This run uses the IHP SG13G2 PDK with a modified .lib file. The gates' delay, capacitance and power values were changed, so the results differ from those of the original IHP SG13G2. The other PDK files (.lef, .gds, wire RC) are unchanged.

`src/rtl/seg_scan_if.sv`:
```
// Load handshake between a value producer and seg_scan_ctrl.
interface seg_scan_if #(
    parameter int NUM_DIGITS = 4
) ();
    logic                    load_valid;
    logic                    load_ready;
    logic [4*NUM_DIGITS-1:0] load_data;

    modport master (output load_valid, output load_data, input load_ready);
    modport slave  (input load_valid, input load_data, output load_ready);
endinterface

```
`src/rtl/seg_scan_ctrl.sv`:
```
// Multiplexed 7-segment scan controller with blanking gaps and frame-boundary commit.
// Optional build macro: LEADING_ZERO_BLANK_EN (suppress leading zero digits).
module seg_scan_ctrl #(
    parameter int NUM_DIGITS  = 4,
    parameter int REFRESH_DIV = 50000,
    parameter int BLANK_CYC   = 500
) (
    input  logic                  clk,
    input  logic                  reset,
    seg_scan_if.slave             load,
    output logic [3:0]            bcd_out,
    output logic [NUM_DIGITS-1:0] digit_n,
    output logic                  frame_done
);
    localparam int MAXC = (REFRESH_DIV > BLANK_CYC) ? REFRESH_DIV : BLANK_CYC;
    localparam int CW   = (MAXC > 1) ? $clog2(MAXC) : 1;
    localparam int IW   = (NUM_DIGITS > 1) ? $clog2(NUM_DIGITS) : 1;

    typedef enum logic {BLANK, SHOW} state_t;

    state_t                         state, state_nxt;
    logic [CW-1:0]                  cnt;
    logic [IW-1:0]                  idx, idx_nxt;
    logic [NUM_DIGITS-1:0][3:0]     active, shadow, active_nxt;
    logic                           pending;
    logic                           blank_end, show_end, last, boundary, take, lit;

    function automatic logic digit_lit(input logic [NUM_DIGITS-1:0][3:0] val,
                                       input logic [IW-1:0] i);
        logic on;
`ifdef LEADING_ZERO_BLANK_EN
        logic upper_zero;
`endif
        on = (val[i] <= 4'd9);
`ifdef LEADING_ZERO_BLANK_EN
        upper_zero = 1'b1;
        for (int j = 0; j < NUM_DIGITS; j++)
            if (j >= int'(i) && val[j] != 4'd0) upper_zero = 1'b0;
        if (i != '0 && upper_zero) on = 1'b0;
`endif
        return on;
    endfunction

    always_comb begin
        blank_end  = (state == BLANK) && (cnt == CW'(BLANK_CYC - 1));
        show_end   = (state == SHOW)  && (cnt == CW'(REFRESH_DIV - 1));
        last       = (idx == IW'(NUM_DIGITS - 1));
        boundary   = show_end && last;
        take       = load.load_valid && load.load_ready;
        state_nxt  = state;
        idx_nxt    = idx;
        if (blank_end) state_nxt = SHOW;
        if (show_end) begin
            state_nxt = BLANK;
            idx_nxt   = last ? '0 : idx + 1'b1;
        end
        // Commit only at the frame edge so a frame never mixes old and new digits.
        active_nxt = (boundary && pending) ? shadow : active;
        lit        = (state_nxt == SHOW) && digit_lit(active_nxt, idx_nxt);
    end

    // Outputs are registered from next-state values so they line up with the state they describe.
    always_ff @(posedge clk) begin
        if (reset) begin
            state           <= BLANK;
            idx             <= '0;
            cnt             <= '0;
            active          <= '0;
            shadow          <= '0;
            pending         <= 1'b0;
            load.load_ready <= 1'b1;
            digit_n         <= '1;
            bcd_out         <= 4'd0;
            frame_done      <= 1'b0;
        end else begin
            state      <= state_nxt;
            idx        <= idx_nxt;
            cnt        <= (state_nxt != state) ? '0 : cnt + 1'b1;
            active     <= active_nxt;
            frame_done <= boundary;
            if (take) begin
                shadow          <= load.load_data;
                pending         <= 1'b1;
                load.load_ready <= 1'b0;
            end else if (boundary && pending) begin
                pending         <= 1'b0;
                load.load_ready <= 1'b1;
            end
            bcd_out <= active_nxt[idx_nxt];
            digit_n <= ~(lit ? (NUM_DIGITS'(1) << idx_nxt) : NUM_DIGITS'(0));
        end
    end
endmodule
```
`src/flat_wrapper.sv`:
```
// flat-port wrapper written by rule: the top's interface ports become plain ports
module seg_scan_ctrl_flat 
#(
    parameter int NUM_DIGITS  = 4,
    parameter int REFRESH_DIV = 50000,
    parameter int BLANK_CYC   = 500
)
  (clk, reset, bcd_out, digit_n, frame_done, load_load_valid, load_load_data, load_load_ready);
  seg_scan_if #(.NUM_DIGITS(NUM_DIGITS)) load_i ();
  input  logic clk;
  input  logic reset;
  output logic [3:0] bcd_out;
  output logic [NUM_DIGITS-1:0] digit_n;
  output logic frame_done;
  input wire logic [$bits(load_i.load_valid)-1:0] load_load_valid;
  input wire logic [$bits(load_i.load_data)-1:0] load_load_data;
  output wire logic [$bits(load_i.load_ready)-1:0] load_load_ready;
  assign load_i.load_valid = load_load_valid;
  assign load_i.load_data = load_load_data;
  assign load_load_ready = load_i.load_ready;
  seg_scan_ctrl #(.NUM_DIGITS(NUM_DIGITS), .REFRESH_DIV(REFRESH_DIV), .BLANK_CYC(BLANK_CYC)) u_core (.clk(clk), .reset(reset), .load(load_i), .bcd_out(bcd_out), .digit_n(digit_n), .frame_done(frame_done));
endmodule
```
`config.mk`:
```
export PLATFORM = ihp-sg13g2
export DESIGN_NAME = seg_scan_ctrl_flat
export DESIGN_NICKNAME = d
export VERILOG_FILES = /design/src/rtl/seg_scan_if.sv /design/src/rtl/seg_scan_ctrl.sv /design/src/flat_wrapper.sv
export SDC_FILE = /design/constraint.sdc
export NUM_CORES = 1
export LEC_CHECK = 0
export BUFFER_PORTS_ARGS = -buffer_cell sg13g2_buf_1
export CORE_ASPECT_RATIO = 0.6
export CORE_MARGIN = 22
export CORE_UTILIZATION = 63
export CTS_CLUSTER_DIAMETER = 200
export CTS_CLUSTER_SIZE = 6
export DETAILED_ROUTE_END_ITERATION = 10
export LIB_FILES = /design/modified/sg13g2_stdcell_typ_1p20V_25C.lib
export PLACE_DENSITY = 0.87
export SYNTH_ARGS = -nofsm -noshare
export SYNTH_HDL_FRONTEND = slang
export SYNTH_SLANG_ARGS = --single-unit
```
`constraint.sdc`:
```
create_clock -name clk -period 2.5 [get_ports clk]
set_input_delay 0.125 -clock clk [delete_from_list [all_inputs] [get_ports clk]]
set_output_delay 0.125 -clock clk [all_outputs]
set_load 0.005 [all_outputs]
```
`ihp-sg13g2_excerpts/config.mk`:
```
# Excerpt of ihp-sg13g2/config.mk
# A value set with ?= is a default, which the design's own settings replace.
export DONT_USE_CELLS += \
sg13g2_lgcp_1 \
sg13g2_sighold \
sg13g2_slgcp_1 \
sg13g2_dfrbp_2
export CORE_MARGIN ?= 17.5
export PLACE_DENSITY ?= 0.65
export MIN_ROUTING_LAYER    ?= Metal2
export MAX_ROUTING_LAYER    ?= Metal5
```
`ihp-sg13g2_excerpts/tech.lef`:
```
# Excerpt of ihp-sg13g2/lef/sg13g2_tech.lef
LAYER Metal2
  TYPE ROUTING ;
  DIRECTION VERTICAL ;
  PITCH 0.48 ;
  WIDTH 0.20 ;
END Metal2
LAYER Metal3
  TYPE ROUTING ;
  DIRECTION HORIZONTAL ;
  PITCH 0.42 ;
  WIDTH 0.20 ;
END Metal3
LAYER Metal4
  TYPE ROUTING ;
  DIRECTION VERTICAL ;
  PITCH 0.48 ;
  WIDTH 0.20 ;
END Metal4
LAYER Metal5
  TYPE ROUTING ;
  DIRECTION HORIZONTAL ;
  PITCH 0.42 ;
  WIDTH 0.20 ;
END Metal5
# Excerpt of ihp-sg13g2/lef/sg13g2_stdcell.lef
SITE CoreSite
  CLASS CORE ;
  SIZE 0.48 BY 3.78 ;
END CoreSite
```
`ihp-sg13g2_excerpts/setRC.tcl`:
```
# Excerpt of ihp-sg13g2/setRC.tcl
# Resistance in kohm and capacitance in pF, per um of wire. Final timing uses extracted values instead.
set_layer_rc -layer Metal2 -resistance 2.53519E-03 -capacitance 1.69121E-04
set_layer_rc -layer Metal3 -resistance 1.54329E-03 -capacitance 1.82832E-04
set_layer_rc -layer Metal4 -resistance 6.31424E-04 -capacitance 1.66454E-04
set_layer_rc -layer Metal5 -resistance 6.84051E-04 -capacitance 8.57431E-05
set_wire_rc -signal -resistance 2.07259E-03 -capacitance 1.73072E-04
set_wire_rc -clock -resistance 2.48603E-03 -capacitance 1.44812E-04
```
`ihp-sg13g2_excerpts/modified/cells.lib`:
```
/* modified .lib: these are not the original PDK's values */
/* An excerpt, not the whole library; the values are the modified ones that the flow read. Cells:
   for some kinds of gate, the type with the most instances after synthesis (run 1). Some cells of
   the worst setup path after synthesis (run 1) are included. Delay tables are given for some arcs
   of that path, cut to the rows and columns near its slews and loads. The other tables are samples,
   cut to their first index points. Everything else is left out. */
/* /design/modified/sg13g2_stdcell_typ_1p20V_25C.lib (modified) */
library (sg13g2_stdcell_typ_1p20V_25C) {
  delay_model : table_lookup;
  capacitive_load_unit (1,pf);
  leakage_power_unit : "1pW";
  time_unit : "1ns";
  voltage_unit : "1V";
  nom_voltage : 1.2;
  power_lut_template (POWER_7x7ds1) {
    variable_1 : input_transition_time;
    variable_2 : total_output_net_capacitance;
  }
  lu_table_template (TIMING_DELAY_7x7ds1) {
    variable_1 : input_net_transition;
    variable_2 : total_output_net_capacitance;
  }
  power_lut_template (passive_POWER_7x1ds1) {
    variable_1 : input_transition_time;
  }
  cell (sg13g2_a21oi_1) {
    area : 9.072;
    cell_leakage_power : 81.2787;
    pin (Y) {
      direction : "output";
      function : "!((A1*A2)+B1)";
      timing () {
        related_pin : "A1";
        timing_sense : negative_unate;
        timing_type : combinational;
        cell_rise (TIMING_DELAY_7x7ds1) {
          index_1 ("0.0186, 0.0966, 0.174");
          index_2 ("0.001, 0.0234");
          values ( \
            "0.0375282, 0.142962", \
            "0.0581182, 0.16893", \
            "0.0693893, 0.190762" \
          );
        }
      }
      internal_power () {
        related_pin : "B1";
        rise_power (POWER_7x7ds1) {
          index_1 ("0.0186, 0.0966");
          index_2 ("0.001, 0.0234");
          values ( \
            "0.00315284, 0.00378189", \
            "0.00306927, 0.00343201" \
          );
        }
      }
    }
    pin (A1) {
      direction : "input";
      capacitance : 0.00210974;
      rise_capacitance : 0.00209014;
      fall_capacitance : 0.00212934;
    }
    pin (A2) {
      direction : "input";
      capacitance : 0.00213464;
      rise_capacitance : 0.00216707;
      fall_capacitance : 0.00210221;
    }
    pin (B1) {
      direction : "input";
      capacitance : 0.0020148;
      rise_capacitance : 0.00206416;
      fall_capacitance : 0.00196545;
    }
  }
  cell (sg13g2_and4_1) {
    area : 14.5152;
    cell_leakage_power : 110.894;
    pin (X) {
      direction : "output";
      function : "(A*B*C*D)";
      timing () {
        related_pin : "D";
        timing_sense : positive_unate;
        timing_type : combinational;
        cell_rise (TIMING_DELAY_7x7ds1) {
          index_1 ("0.0186, 0.0966");
          index_2 ("0.001, 0.0234");
          values ( \
            "0.136876, 0.218065", \
            "0.164267, 0.245831" \
          );
        }
      }
    }
    pin (A) {
      direction : "input";
      capacitance : 0.00172993;
      rise_capacitance : 0.00172017;
      fall_capacitance : 0.00173969;
    }
    pin (B) {
      direction : "input";
      capacitance : 0.00182193;
      rise_capacitance : 0.00184709;
      fall_capacitance : 0.00179676;
    }
    pin (C) {
      direction : "input";
      capacitance : 0.00181857;
      rise_capacitance : 0.00185053;
      fall_capacitance : 0.00178661;
    }
    pin (D) {
      direction : "input";
      capacitance : 0.00182438;
      rise_capacitance : 0.00186323;
      fall_capacitance : 0.00178552;
    }
  }
  cell (sg13g2_buf_1) {
    area : 7.2576;
    cell_leakage_power : 56.2617;
    pin (X) {
      direction : "output";
      function : "A";
    }
    pin (A) {
      direction : "input";
      capacitance : 0.00208232;
      rise_capacitance : 0.00210931;
      fall_capacitance : 0.00205533;
    }
  }
  cell (sg13g2_buf_4) {
    area : 14.5152;
    pin (X) {
      direction : "output";
      function : "A";
      timing () {
        related_pin : "A";
        timing_sense : positive_unate;
        timing_type : combinational;
        cell_rise (TIMING_DELAY_7x7ds1) {
          index_1 ("0.0186, 0.0966");
          index_2 ("0.001, 0.0936, 0.156");
          values ( \
            "0.058816, 0.121572, 0.15811", \
            "0.0934265, 0.157164, 0.193512" \
          );
        }
      }
    }
    pin (A) {
      direction : "input";
      capacitance : 0.00340598;
      rise_capacitance : 0.00355046;
      fall_capacitance : 0.0032615;
    }
  }
  cell (sg13g2_dfrbpq_1) {
    area : 48.9888;
    cell_leakage_power : 265.468;
    pin (Q) {
      direction : "output";
      function : "IQ";
      timing () {
        related_pin : "CLK";
        timing_sense : non_unate;
        timing_type : rising_edge;
        cell_rise (TIMING_DELAY_7x7ds1) {
          index_1 ("0.0186, 0.0966");
          index_2 ("0.001, 0.0234");
          values ( \
            "0.173506, 0.245927", \
            "0.21521, 0.288269" \
          );
        }
      }
    }
    pin (CLK) {
      direction : "input";
      capacitance : 0.00180029;
      rise_capacitance : 0.00193008;
      fall_capacitance : 0.00164887;
      internal_power () {
        rise_power (passive_POWER_7x1ds1) {
          index_1 ("0.0186, 0.0966, 0.174");
          values ( \
            "0.0174539, 0.0168436, 0.0168853" \
          );
        }
      }
    }
    pin (D) {
      direction : "input";
      capacitance : 0.000922753;
      rise_capacitance : 0.000916195;
      fall_capacitance : 0.000929318;
    }
    pin (RESET_B) {
      direction : "input";
      capacitance : 0.00330633;
      rise_capacitance : 0.00331278;
      fall_capacitance : 0.00330095;
    }
    ff (IQ,IQN) {
      clear : "RESET_B'";
      clocked_on : "CLK";
      next_state : "D";
    }
  }
  cell (sg13g2_inv_1) {
    area : 5.4432;
    cell_leakage_power : 45.3623;
    pin (Y) {
      direction : "output";
      function : "!(A)";
      timing () {
        related_pin : "A";
        timing_sense : negative_unate;
        timing_type : combinational;
        cell_rise (TIMING_DELAY_7x7ds1) {
          index_1 ("0.0186, 0.0966");
          index_2 ("0.001, 0.0234");
          values ( \
            "0.0180969, 0.0747093", \
            "0.0350534, 0.112094" \
          );
        }
      }
    }
    pin (A) {
      direction : "input";
      capacitance : 0.00186384;
      rise_capacitance : 0.00189748;
      fall_capacitance : 0.00183021;
    }
  }
  cell (sg13g2_mux4_1) {
    area : 38.1024;
    cell_leakage_power : 232.488;
    pin (X) {
      direction : "output";
      function : "(A0*(!S0*!S1))+(A1*(S0*!S1))+(A2*(!S0*S1))+(A3*(S0*S1))";
      timing () {
        related_pin : "A0";
        timing_sense : positive_unate;
        timing_type : combinational;
        cell_rise (TIMING_DELAY_7x7ds1) {
          index_1 ("0.0186, 0.0966, 0.174");
          index_2 ("0.001, 0.0234");
          values ( \
            "0.0893705, 0.141164", \
            "0.11079, 0.162671", \
            "0.128702, 0.181199" \
          );
        }
      }
    }
    pin (A0) {
      direction : "input";
      capacitance : 0.00205898;
      rise_capacitance : 0.00209115;
      fall_capacitance : 0.0020268;
    }
    pin (A1) {
      direction : "input";
      capacitance : 0.00204221;
      rise_capacitance : 0.00207241;
      fall_capacitance : 0.00201202;
    }
    pin (A2) {
      direction : "input";
      capacitance : 0.00205798;
      rise_capacitance : 0.00208887;
      fall_capacitance : 0.00202708;
    }
    pin (A3) {
      direction : "input";
      capacitance : 0.00210368;
      rise_capacitance : 0.00213371;
      fall_capacitance : 0.00207364;
    }
    pin (S0) {
      direction : "input";
      capacitance : 0.0061041;
      rise_capacitance : 0.00727469;
      fall_capacitance : 0.00493351;
    }
    pin (S1) {
      direction : "input";
      capacitance : 0.00371336;
      rise_capacitance : 0.00375424;
      fall_capacitance : 0.00367247;
    }
  }
  cell (sg13g2_nand2_1) {
    area : 7.2576;
    cell_leakage_power : 35.7481;
    pin (Y) {
      direction : "output";
      function : "!(A*B)";
      timing () {
        related_pin : "B";
        timing_sense : negative_unate;
        timing_type : combinational;
        cell_fall (TIMING_DELAY_7x7ds1) {
          index_1 ("0.0186, 0.0966");
          index_2 ("0.001, 0.0234");
          values ( \
            "0.0343597, 0.125612", \
            "0.0585005, 0.161759" \
          );
        }
      }
      internal_power () {
        related_pin : "B";
        rise_power (POWER_7x7ds1) {
          index_1 ("0.0186, 0.0966, 0.174");
          index_2 ("0.001, 0.0234");
          values ( \
            "0.00253196, 0.00272346", \
            "0.00233394, 0.00254677", \
            "0.00248495, 0.00246672" \
          );
        }
      }
    }
    pin (A) {
      direction : "input";
      capacitance : 0.00219331;
      rise_capacitance : 0.00222501;
      fall_capacitance : 0.00216161;
    }
    pin (B) {
      direction : "input";
      capacitance : 0.00226337;
      rise_capacitance : 0.00235298;
      fall_capacitance : 0.00217375;
    }
  }
  cell (sg13g2_nor2_1) {
    area : 7.2576;
    cell_leakage_power : 65.5096;
    pin (Y) {
      direction : "output";
      function : "!(A+B)";
      timing () {
        related_pin : "A";
        timing_sense : negative_unate;
        timing_type : combinational;
        cell_rise (TIMING_DELAY_7x7ds1) {
          index_1 ("0.0186, 0.0966, 0.174");
          index_2 ("0.001, 0.0234, 0.039");
          values ( \
            "0.0352362, 0.14525, 0.220665", \
            "0.0551129, 0.171394, 0.247062", \
            "0.0659131, 0.194205, 0.270838" \
          );
        }
      }
    }
    pin (A) {
      direction : "input";
      capacitance : 0.00215888;
      rise_capacitance : 0.00213865;
      fall_capacitance : 0.00217912;
    }
    pin (B) {
      direction : "input";
      capacitance : 0.00207253;
      rise_capacitance : 0.00212487;
      fall_capacitance : 0.00202019;
    }
  }
  cell (sg13g2_o21ai_1) {
    area : 9.072;
    cell_leakage_power : 62.0536;
    pin (Y) {
      direction : "output";
      function : "!((A1+A2)*B1)";
      timing () {
        related_pin : "A1";
        timing_sense : negative_unate;
        timing_type : combinational;
        cell_rise (TIMING_DELAY_7x7ds1) {
          index_1 ("0.0186, 0.0966, 0.174");
          index_2 ("0.001, 0.0234, 0.039");
          values ( \
            "0.0581521, 0.194555, 0.287956", \
            "0.082953, 0.222748, 0.316395", \
            "0.0990791, 0.246876, 0.340865" \
          );
        }
      }
    }
    pin (A1) {
      direction : "input";
      capacitance : 0.00286582;
      rise_capacitance : 0.00294455;
      fall_capacitance : 0.00278708;
    }
    pin (A2) {
      direction : "input";
      capacitance : 0.00283951;
      rise_capacitance : 0.00299841;
      fall_capacitance : 0.00268061;
    }
    pin (B1) {
      direction : "input";
      capacitance : 0.00272819;
      rise_capacitance : 0.00280468;
      fall_capacitance : 0.00265169;
    }
  }
  cell (sg13g2_or4_1) {
    area : 14.5152;
    cell_leakage_power : 71.9832;
    pin (X) {
      direction : "output";
      function : "(A+B+C+D)";
      timing () {
        related_pin : "A";
        timing_sense : positive_unate;
        timing_type : combinational;
        cell_rise (TIMING_DELAY_7x7ds1) {
          index_1 ("0.0186, 0.0966, 0.174");
          index_2 ("0.001, 0.0234");
          values ( \
            "0.041881, 0.0850584", \
            "0.0685906, 0.111673", \
            "0.0870474, 0.130896" \
          );
        }
      }
    }
    pin (A) {
      direction : "input";
      capacitance : 0.00183737;
      rise_capacitance : 0.00184672;
      fall_capacitance : 0.00182802;
    }
    pin (B) {
      direction : "input";
      capacitance : 0.00177298;
      rise_capacitance : 0.0017979;
      fall_capacitance : 0.00174806;
    }
    pin (C) {
      direction : "input";
      capacitance : 0.00174972;
      rise_capacitance : 0.00178591;
      fall_capacitance : 0.00171353;
    }
    pin (D) {
      direction : "input";
      capacitance : 0.00169143;
      rise_capacitance : 0.00176546;
      fall_capacitance : 0.00161739;
    }
  }
  cell (sg13g2_tiehi) {
    area : 7.2576;
    cell_leakage_power : 23.2264;
    pin (L_HI) {
      direction : "output";
      function : "1";
    }
  }
  cell (sg13g2_xor2_1) {
    area : 14.5152;
    cell_leakage_power : 86.864;
    pin (X) {
      direction : "output";
      function : "(A^B)";
      timing () {
        related_pin : "A";
        timing_sense : non_unate;
        timing_type : combinational;
        cell_rise (TIMING_DELAY_7x7ds1) {
          index_1 ("0.0186, 0.0966");
          index_2 ("0.001, 0.0234");
          values ( \
            "0.0463937, 0.150627", \
            "0.0689983, 0.176776" \
          );
        }
      }
    }
    pin (A) {
      direction : "input";
      capacitance : 0.00528565;
      rise_capacitance : 0.00534856;
      fall_capacitance : 0.00522273;
    }
    pin (B) {
      direction : "input";
      capacitance : 0.00472476;
      rise_capacitance : 0.00479943;
      fall_capacitance : 0.00465009;
    }
  }
}
```
Results with the modified .lib:
# Cells and area after synthesis (run 1), for the excerpt's cell types
synth_cell_usage:
  columns: ["cell", "count", "total_area_um2"]
  rows:
  - ["nand2_1", 77, 558.8]
  - ["dfrbpq_1", 62, 3037.3]
  - ["a21oi_1", 38, 344.7]
  - ["nor2_1", 23, 166.9]
  - ["xor2_1", 12, 174.2]
  - ["buf_1", 11, 79.8]
  - ["o21ai_1", 7, 63.5]
  - ["mux4_1", 6, 228.6]
  - ["and4_1", 5, 72.6]
  - ["inv_1", 5, 27.2]
  - ["or4_1", 2, 29.0]
  - ["buf_4", 1, 14.5]
  - ["tiehi", 1, 7.3]
  - ["other types (13)", 47, 555.2]
  - ["total", 297, 5359.7]

# Worst setup path after synthesis (run 1), arc by arc
# OpenSTA, ideal clock, no wires.
synth_launch:
  path_type: "flip-flop to flip-flop"
  launch_clk_at_ns: 0.0000
synth_arcs:
  columns: ["cell", "pins", "edge_in_out", "in_slew_ns", "fanout", "load_cap_pF", "arc_delay_ns", "out_arrival_ns"]
  rows:
  - ["dfrbpq_1", "CLK to Q", "rise to rise", 0.0000, 5, 0.0134, 0.2036, 0.2036]
  - ["and4_1", "D to X", "rise to rise", 0.0719, 1, 0.0024, 0.1609, 0.3645]
  - ["buf_2", "A to X", "rise to rise", 0.0364, 7, 0.0174, 0.0745, 0.4390]
  - ["and4_1", "C to X", "rise to rise", 0.0393, 4, 0.0086, 0.1682, 0.6072]
  - ["and4_1", "B to X", "rise to rise", 0.0599, 1, 0.0036, 0.1496, 0.7568]
  - ["buf_4", "A to X", "rise to rise", 0.0420, 8, 0.0251, 0.0856, 0.8425]
  - ["buf_8", "A to X", "rise to rise", 0.0356, 10, 0.0235, 0.0605, 0.9030]
  - ["nand2_1", "B to Y", "rise to fall", 0.0216, 1, 0.0021, 0.0399, 0.9429]
  - ["a21oi_1", "A1 to Y", "fall to rise", 0.0292, 1, 0.0009, 0.0399, 0.9828]
synth_capture:
  t_arrival_ns: 0.9828
  required_time_ns: 2.3667
  setup_slack_ns: 1.3839

Results with the modified .lib:
==> summary.txt, run 1 <==
GRT
  • Largest net degree at the start of global routing: 17
  • Initial antenna violation count: 0
  • Grt ovf: 0
  • GRT Total Usage: 0.0712
  • Vias in the first global route: ~2400
  • First-pass GRT wire length: approximately 15 mm

Clock tree
  • TritonCTS clock tree: built
  • Clock transition at path regs: about 0.02 ns
  • Root buffer cell: buf_4
  • CTS sink count: 62
  • Cts bufs inserted: 17
  • CTS H-tree depth: 4
  • Max Root-Sink Buffers: 2
  • Clock latency on the worst-skew pair: around 0.25 ns
  • Post-CTS setup buffers: 0

Floorplan
  • Tap cells: 0
  • Die height: ~120 um
  • Initial Util: 0.664
  • Row cnt: 18
  • Die area: about 19000 um^2
  • Core area: between 8000 and 9000 um^2
  • I/O pins: 29
  • Die Width: ~160 um

Timing
  • Setup TNS after final layout: 0 ns
  • Final setup vio count: 0
  • Clock Skew: ~0.0027 ns
  • Period minus WS final: between 1.5 and 2 ns
  • Worst-Margin Slew: around 0.26 ns
  • Unrepaired setup endpoints after global routing: false
  • Slew HR: 0.898
  • Final slew viol count: 0
  • Max-fanout violation count: 1
  • Final setup margin: about 1 ns
  • Peak Freq: about 670 MHz
  • Final hold vios: 0
  • Fin crit share: 0.600

Place
  • Placement Cell Area: a little under 6000 um^2
  • Cells after DPL: approximately 390
  • Port Buffers: 28
  • GPL Wtd Cong: between 0.5 and 0.6
  • Pre-CTS setup slack: approximately 1.1 ns
  • Hpwl dp: roughly 7.0 mm

Worst setup path
  • Startpoint types: flip-flop
  • WP data arrival: about 1.6 ns
  • CP max FO: 8
  • Worst Setup End Kind: flip-flop
  • Critical Path RT: ~2.6 ns
  • Critical path class: reg -> reg

Finish
  • Synth-to-Final Area Change: 19.2%
  • Post-route cell area: around 6400 um^2
  • Diode count: 0
  • Share of layout cells above drive strength 1: 0.0467
  • Final nets: 426
  • Final non-filler cell total: just over 400
  • Final Util: 0.792

Routing
  • DR WL Metal3: ~4.4 mm
  • DR iter-0 viols: 125
  • First-pass DRT Iterations: 4
  • Post-Route WL: slightly above 9 mm
  • Via density per instance: 5.68
  • Residual DRC count: 0
  • Routed via count: roughly 2300
  • Wirelength per Cell: roughly 22 um
  • WL Metal4: between 200 and 300 um
  • Metal2 wire length: ~4.5 mm
  • Final ANT Viol Nets: 0

Power
  • Worst IR drop on VDD: between 0.009 and 0.01 V
  • Power Dens Cells: slightly below 500 nW/um^2
  • LEAKAGE: about 64 nW

Status
  • Violated checks: max-fanout violations
  • Outcome: complete, but fails checks

Synth
  • Largest cells by area after synthesis: dfrbpq_1 57%, nand2_1 10%, a21oi_1 6.4%, mux4_1 4.3%, xor2_1 3.2%
  • Post-Syn Area: ~5400 um^2
  • Post-synth top area cell: dfrbpq_1
  • Synth Instances: 297
  • Top cell type's share of synthesized area: 0.567
  • Number of synthesized register bits: 62
  • Synth warn: 1
  • Synth unique cells: 26
  • Average cell area after synthesis: about 18 um^2
  • Sequential element share of the synthesized area: 0.567

Flow run
  • Max cap viols: 0

Hold path
  • HP Class: in -> reg
logic make-up after synthesis:
group	Yosys count	share of synthesized area
simple gates	141	0.218
buf+inv	21	0.0349
compound gates	45	0.0762
other cells	1	0.00135
flops	62	0.567
mux	11	0.0596
xor+xnor	16	0.0433
cell usage in the layout (no fill, tap or decap), drive strengths merged:
| cell type | count |
|---|---|
| a21oi | 38 |
| o21ai | 7 |
| nor4 | 2 |
| buf | 62 |
| mux2 | 5 |
| and2 | 5 |
| nor2 | 24 |
| xnor2 | 4 |
| nand2b | 1 |
| dfrbpq | 62 |
| tiehi | 62 |
| or4 | 2 |
| nand2 | 77 |
| nand3 | 8 |
| mux4 | 6 |
| dlygate4sd3 | 1 |
| nor2b | 1 |
| and3 | 1 |
| and4 | 5 |
| nor3 | 5 |
| xor2 | 12 |
| nand4 | 10 |
| inv | 7 |
metal layers:
layer,vias to the layer above,share of wire,track usage
Metal4,0,0.030,0
Metal2,1038,0.49,0.170
Metal5,-,0,0
Metal3,53,0.48,0.120
Metal1,1222,-,-
where the power goes:
part | switching [mW] | total [mW] | internal, mW
combinational | 0.0315 | 0.0581 | 0.0266
clock | 0.229 | 0.929 | 0.700
sequential | 0.0100 | 2.16 | 2.15
area by class of cell:
class / instances / area (um^2)
clock buffer: 17 / 392
fill: 328 / 1680
inverter: 5 / 27.2
clock inverter: 2 / 10.9
sequential: 62 / 3040
multi-input combinational: 213 / 2130
tie: 62 / 450
timing repair buffer: 46 / 343
critical path, cell delays in order (launching register included):
cell and delay, ns:
dfrbpq_1 0.23, and4_1 0.26, and4_1 0.23, and4_1 0.20, buf_1 0.13, buf_1 0.14
nand2_1 0.09, a21oi_1 0.07
synth_stat cells:
| master | n |
|---|---|
| xor2_1 | 12 |
| dfrbpq_1 | 62 |
| or4_1 | 2 |
| nor2_2 | 1 |
| tiehi | 1 |
| nor2_1 | 23 |
| nand4_1 | 10 |
| o21ai_1 | 7 |
| nor4_1 | 2 |
| and4_1 | 5 |
| nor2b_1 | 1 |
| mux2_1 | 5 |
| nand3_1 | 8 |
| buf_1 | 11 |
| and3_1 | 1 |
| nand2_1 | 77 |
| mux4_1 | 6 |
| a21oi_1 | 38 |
| nand2b_2 | 1 |
| inv_1 | 5 |
| buf_8 | 2 |
| xnor2_1 | 4 |
| buf_4 | 1 |
| nor3_1 | 5 |
| buf_2 | 2 |
| and2_1 | 5 |
worst paths after layout:
path                                        start           endpoint  slack (ns)  depth (start not counted)
worst max register to register      u_core.cnt[0]  u_core.active[15]         1.0                          7
worst min-delay path            load_load_data[7]   u_core.shadow[7]       0.009                          3
worst max-delay path                u_core.cnt[0]  u_core.active[15]         1.0                          7
worst min register to register  u_core.shadow[12]  u_core.active[12]        0.29                          2
metrics by stage:
stage | hold slack [ns] | total power [mW]
2_1_floorplan | 0.217 | 2.21
3_3_place_gp | 0.265 | 2.23
3_5_place_dp | 0.269 | 2.23
4_1_cts | 0.000189 | 3.15
5_1_grt | 0.0000870 | 3.21
6_report | 0.00948 | 3.15
sequential cells by signal, summed over array words and instances (netlist names):
signal,cells
u_core.frame_done,1
u_core.pending,1
u_core.state,1
u_core.digit_n,4
u_core.load.load_ready,1
u_core.idx,2
u_core.active,16
u_core.shadow,16
u_core.bcd_out,4
u_core.cnt,16
timing repair:
action / 4_1_cts / 5_1_grt
hold endpoints to repair: 0 / 1
resized for setup: 0 / 0
hold buffers: 0 / 1
(Power assumes the default switching activity.)
==> inputs of run 2 (changes only) <==
- ABC_AREA: default -> 1
- CORE_UTILIZATION: 63 -> 58
- PLACE_DENSITY: 0.87 -> 0.81
- clock period: 2.5 -> 1.41 ns (I/O delays scaled with it)
Results with the modified .lib:
==> summary.txt, run 2 <==
Clock tree
  • Max Root-Sink Buffers: 2
  • Clock latency on the worst-skew pair: 0.26 ns
  • Root buffer cell: buf_4
  • Cts bufs inserted: 17
  • CTS sink count: between 60 and 70
  • Clock transition at path regs: 0.02 ns
  • CTS H-tree depth: 4
  • TritonCTS clock tree: built

Power
  • Clk network pwr share: 0.294
  • Reg power frac: 0.678
  • Internal Power: about 5.2 mW
  • Power Dens Cells: between 800 and 900 nW/um^2
  • Sw Ratio: 0.0900
  • Switching Power: 0.509 mW
  • LEAKAGE: slightly above 80 nW
  • Worst IR drop on VDD: about 0.010 V
  • Logic pwr share: 0.028

Synth
  • Synth unique cells: 24
  • Most instantiated library cell after synthesis: nor2_1
  • Synth warn: 1
  • Most common library cells after synthesis: 74 x nor2_1, 62 x dfrbpq_1, 41 x inv_1
  • Post-Syn Area: ~5300 um^2
  • Number of synthesized register bits: 62
  • Largest cells by area after synthesis: dfrbpq_1 57%, nor2_1 10%, nor3_1 5.1%, a21oi_1 4.4%, inv_1 4.2%
  • Synth Instances: 340
  • Top cell type's share of synthesized area: 0.573
  • Average cell area after synthesis: around 16 um^2
  • Sequential element share of the synthesized area: 0.573
  • Post-synth top area cell: dfrbpq_1
  • Top FF cell, synth: dfrbpq_1

Floorplan
  • Die height: between 100 and 150 um
  • Row cnt: 19
  • Die Width: between 150 and 200 um
  • Initial Util: 0.599
  • Core area: a little under 9000 um^2
  • Die area: 19800 um^2
  • Tap cells: 0
  • I/O pins: 29

Place
  • Placement Cell Area: between 6000 and 7000 um^2
  • Pre-CTS setup slack: around 0.078 ns
  • Hpwl dp: roughly 7 mm
  • Cells after DPL: roughly 440
  • Port Buffers: 28
  • GPL Wtd Cong: 0.510

Worst setup path
  • Critical path launch point: u_core.cnt[2]
  • Worst Setup End Kind: flip-flop
  • Startpoint types: flip-flop
  • CP max-delay cell: dfrbpq_1
  • Largest delay share family, worst path: simple AND/OR/NAND/NOR gates
  • Worst path cell trace: nor2b_2, nand2_2, buf_1, nor2_1, nand4_1, nor4_2, buf_2, buf_1, nand2_1, o21ai_1, nor2_1, nor2_1, a21oi_1
  • Critical path class: reg -> reg
  • Critical Path RT: 1.54 ns
  • Crit path largest cell delay: roughly 0.21 ns
  • WP data arrival: approximately 1.5 ns
  • Cell mode on critical path: nor2_1
  • RR Startpoint: u_core.cnt[2]
  • CP max FO: 6
  • Crit path buffers/inverters: 3

GRT
  • First-pass GRT wire length: around 15 mm
  • GRT Total Usage: 0.0695
  • Largest net degree at the start of global routing: 17
  • Vias in the first global route: ~2500
  • Grt ovf: 0
  • Initial antenna violation count: 0

Routing
  • Post-Route WL: slightly below 10 mm
  • Final ANT Viol Nets: 0
  • Residual DRC count: 0
  • Via density per instance: 5.11
  • Routed via count: 2460
  • Wirelength per Cell: roughly 20 um
  • First-pass DRT Iterations: 4
  • DR iter-0 viols: ~120

Timing
  • Peak Freq: 716 MHz
  • Hold_ws: a little over 0.05 ns
  • Max-fanout violation count: 1
  • Period minus WS final: approximately 1.4 ns
  • Fin crit share: 0.991
  • Worst-Margin Slew: roughly 0.26 ns
  • Final slew viol count: 0
  • Final hold vios: 0
  • Final setup vio count: 0
  • Clock Skew: approximately 0.0022 ns
  • Final setup margin: 0.0129 ns
  • Slew HR: 0.895

Status
  • Violated checks: max-fanout violations
  • Outcome: complete, but fails checks

Finish
  • Leading cell type in the layout, fill and taps excluded: nor2_1
  • Synth-to-Final Area Change: 28.2%
  • Post-route cell area: around 7000 um^2
  • Final Util: 0.768
  • Most frequent cells in the layout: 73 x nor2_1, 62 x tiehi, 53 x dfrbpq_1, 52 x buf_1, 42 x inv_1
  • Fill count: 387
  • Final non-filler cell total: 481
  • Share of layout cells above drive strength 1: 0.129
  • Biggest regs: u_core.active: 16 flops, u_core.cnt: 16 flops, u_core.shadow: 16 flops
  • Final nets: 500
  • Diode count: 0

Hold path
  • HP Class: in -> reg
  • Hold_sp: load_load_valid

Flow run
  • Max cap viols: 0
run 2: cell count changes in the layout (fill, tap and decap cells not counted), moves of 10 or more:
cell           change
a21oi_1           -13
dlygate4sd3_1     +16
inv_1             +35
nand2_1           -60
nor2_1            +50
nor2_2            +15
nor2b_1           +10
nor3_1            +25
o21ai_1           +14
xor2_1            -12
run 2: kinds of logic (layout without fill, tap and decap cells):
group | count (synthesis) | in the layout | share of synthesized area
buffers and inverters | 55 | 135 | 0.0616
DFF | 62 | 62 | 0.573
xor gates and xnor gates | 2 | 2 | 0.00547
AOI/OAI and AO/OA | 47 | 47 | 0.0804
other | 1 | 62 | 0.00137
and+or+nand+nor | 173 | 173 | 0.279
run 2: power groups by stage:
stage / sequential [mW] / combinational (mW) / clock (mW)
final: 3.84 / 0.158 / 1.67
after global placement: 3.86 / 0.107 / 0
after detailed placement: 3.86 / 0.109 / 0
after CTS: 3.83 / 0.150 / 1.67
after global routing: 3.84 / 0.176 / 1.75
after floorplan: 3.86 / 0.0707 / 0
run 2: path summary, 6_finish.rpt:
path	slack, ns	end	cells after the start
max	0.01	u_core.bcd_out[0]	13
min	0.05	u_core.shadow[5]	3
max reg2reg	0.01	u_core.bcd_out[0]	13
min reg2reg	0.28	u_core.cnt[0]	1
run 2: cell type report:
type / instances / area (um^2) / area share
clock buffers: 17 / 392 / 0.0576
tie cells: 62 / 450 / 0.0662
flip-flops and latches: 62 / 3050 / 0.449
clock inverters: 2 / 10.9 / 0.00160
repair buffers: 72 / 697 / 0.102
multi-input cells: 222 / 1950 / 0.287
inverters: 44 / 247 / 0.0363
run 2: worst min-delay path, stage by stage:
cell and delay [ns]:
buf_1 0.04, nand2_1 0.09, a21oi_1 0.07
run 2: timing repair:
item                                    CTS  global route
hold endpoints to repair                 19             0
endpoints found under the setup margin    0             7
setup buffers                             0            10
hold buffers                             17             0
gates resized for setup                   0            16
run 2: layer usage:
layer / vias up / track usage / share of wire / wire length, um
Metal2: 1055 / 0.164 / 0.51 / 5050
Metal5: - / 0.00106 / 0.0040 / 40
Metal1: 1349 / - / - / -
Metal3: 54 / 0.116 / 0.45 / 4500
Metal4: 2 / 0.00209 / 0.031 / 310
run 2: through the flow:
step           total power [mW]  TNS (ns)
2_1_floorplan              3.93         0
3_5_place_dp               3.97         0
3_3_place_gp               3.97         0
5_1_grt                    5.76    -0.281
6_report                   5.66         0
4_1_cts                    5.66         0
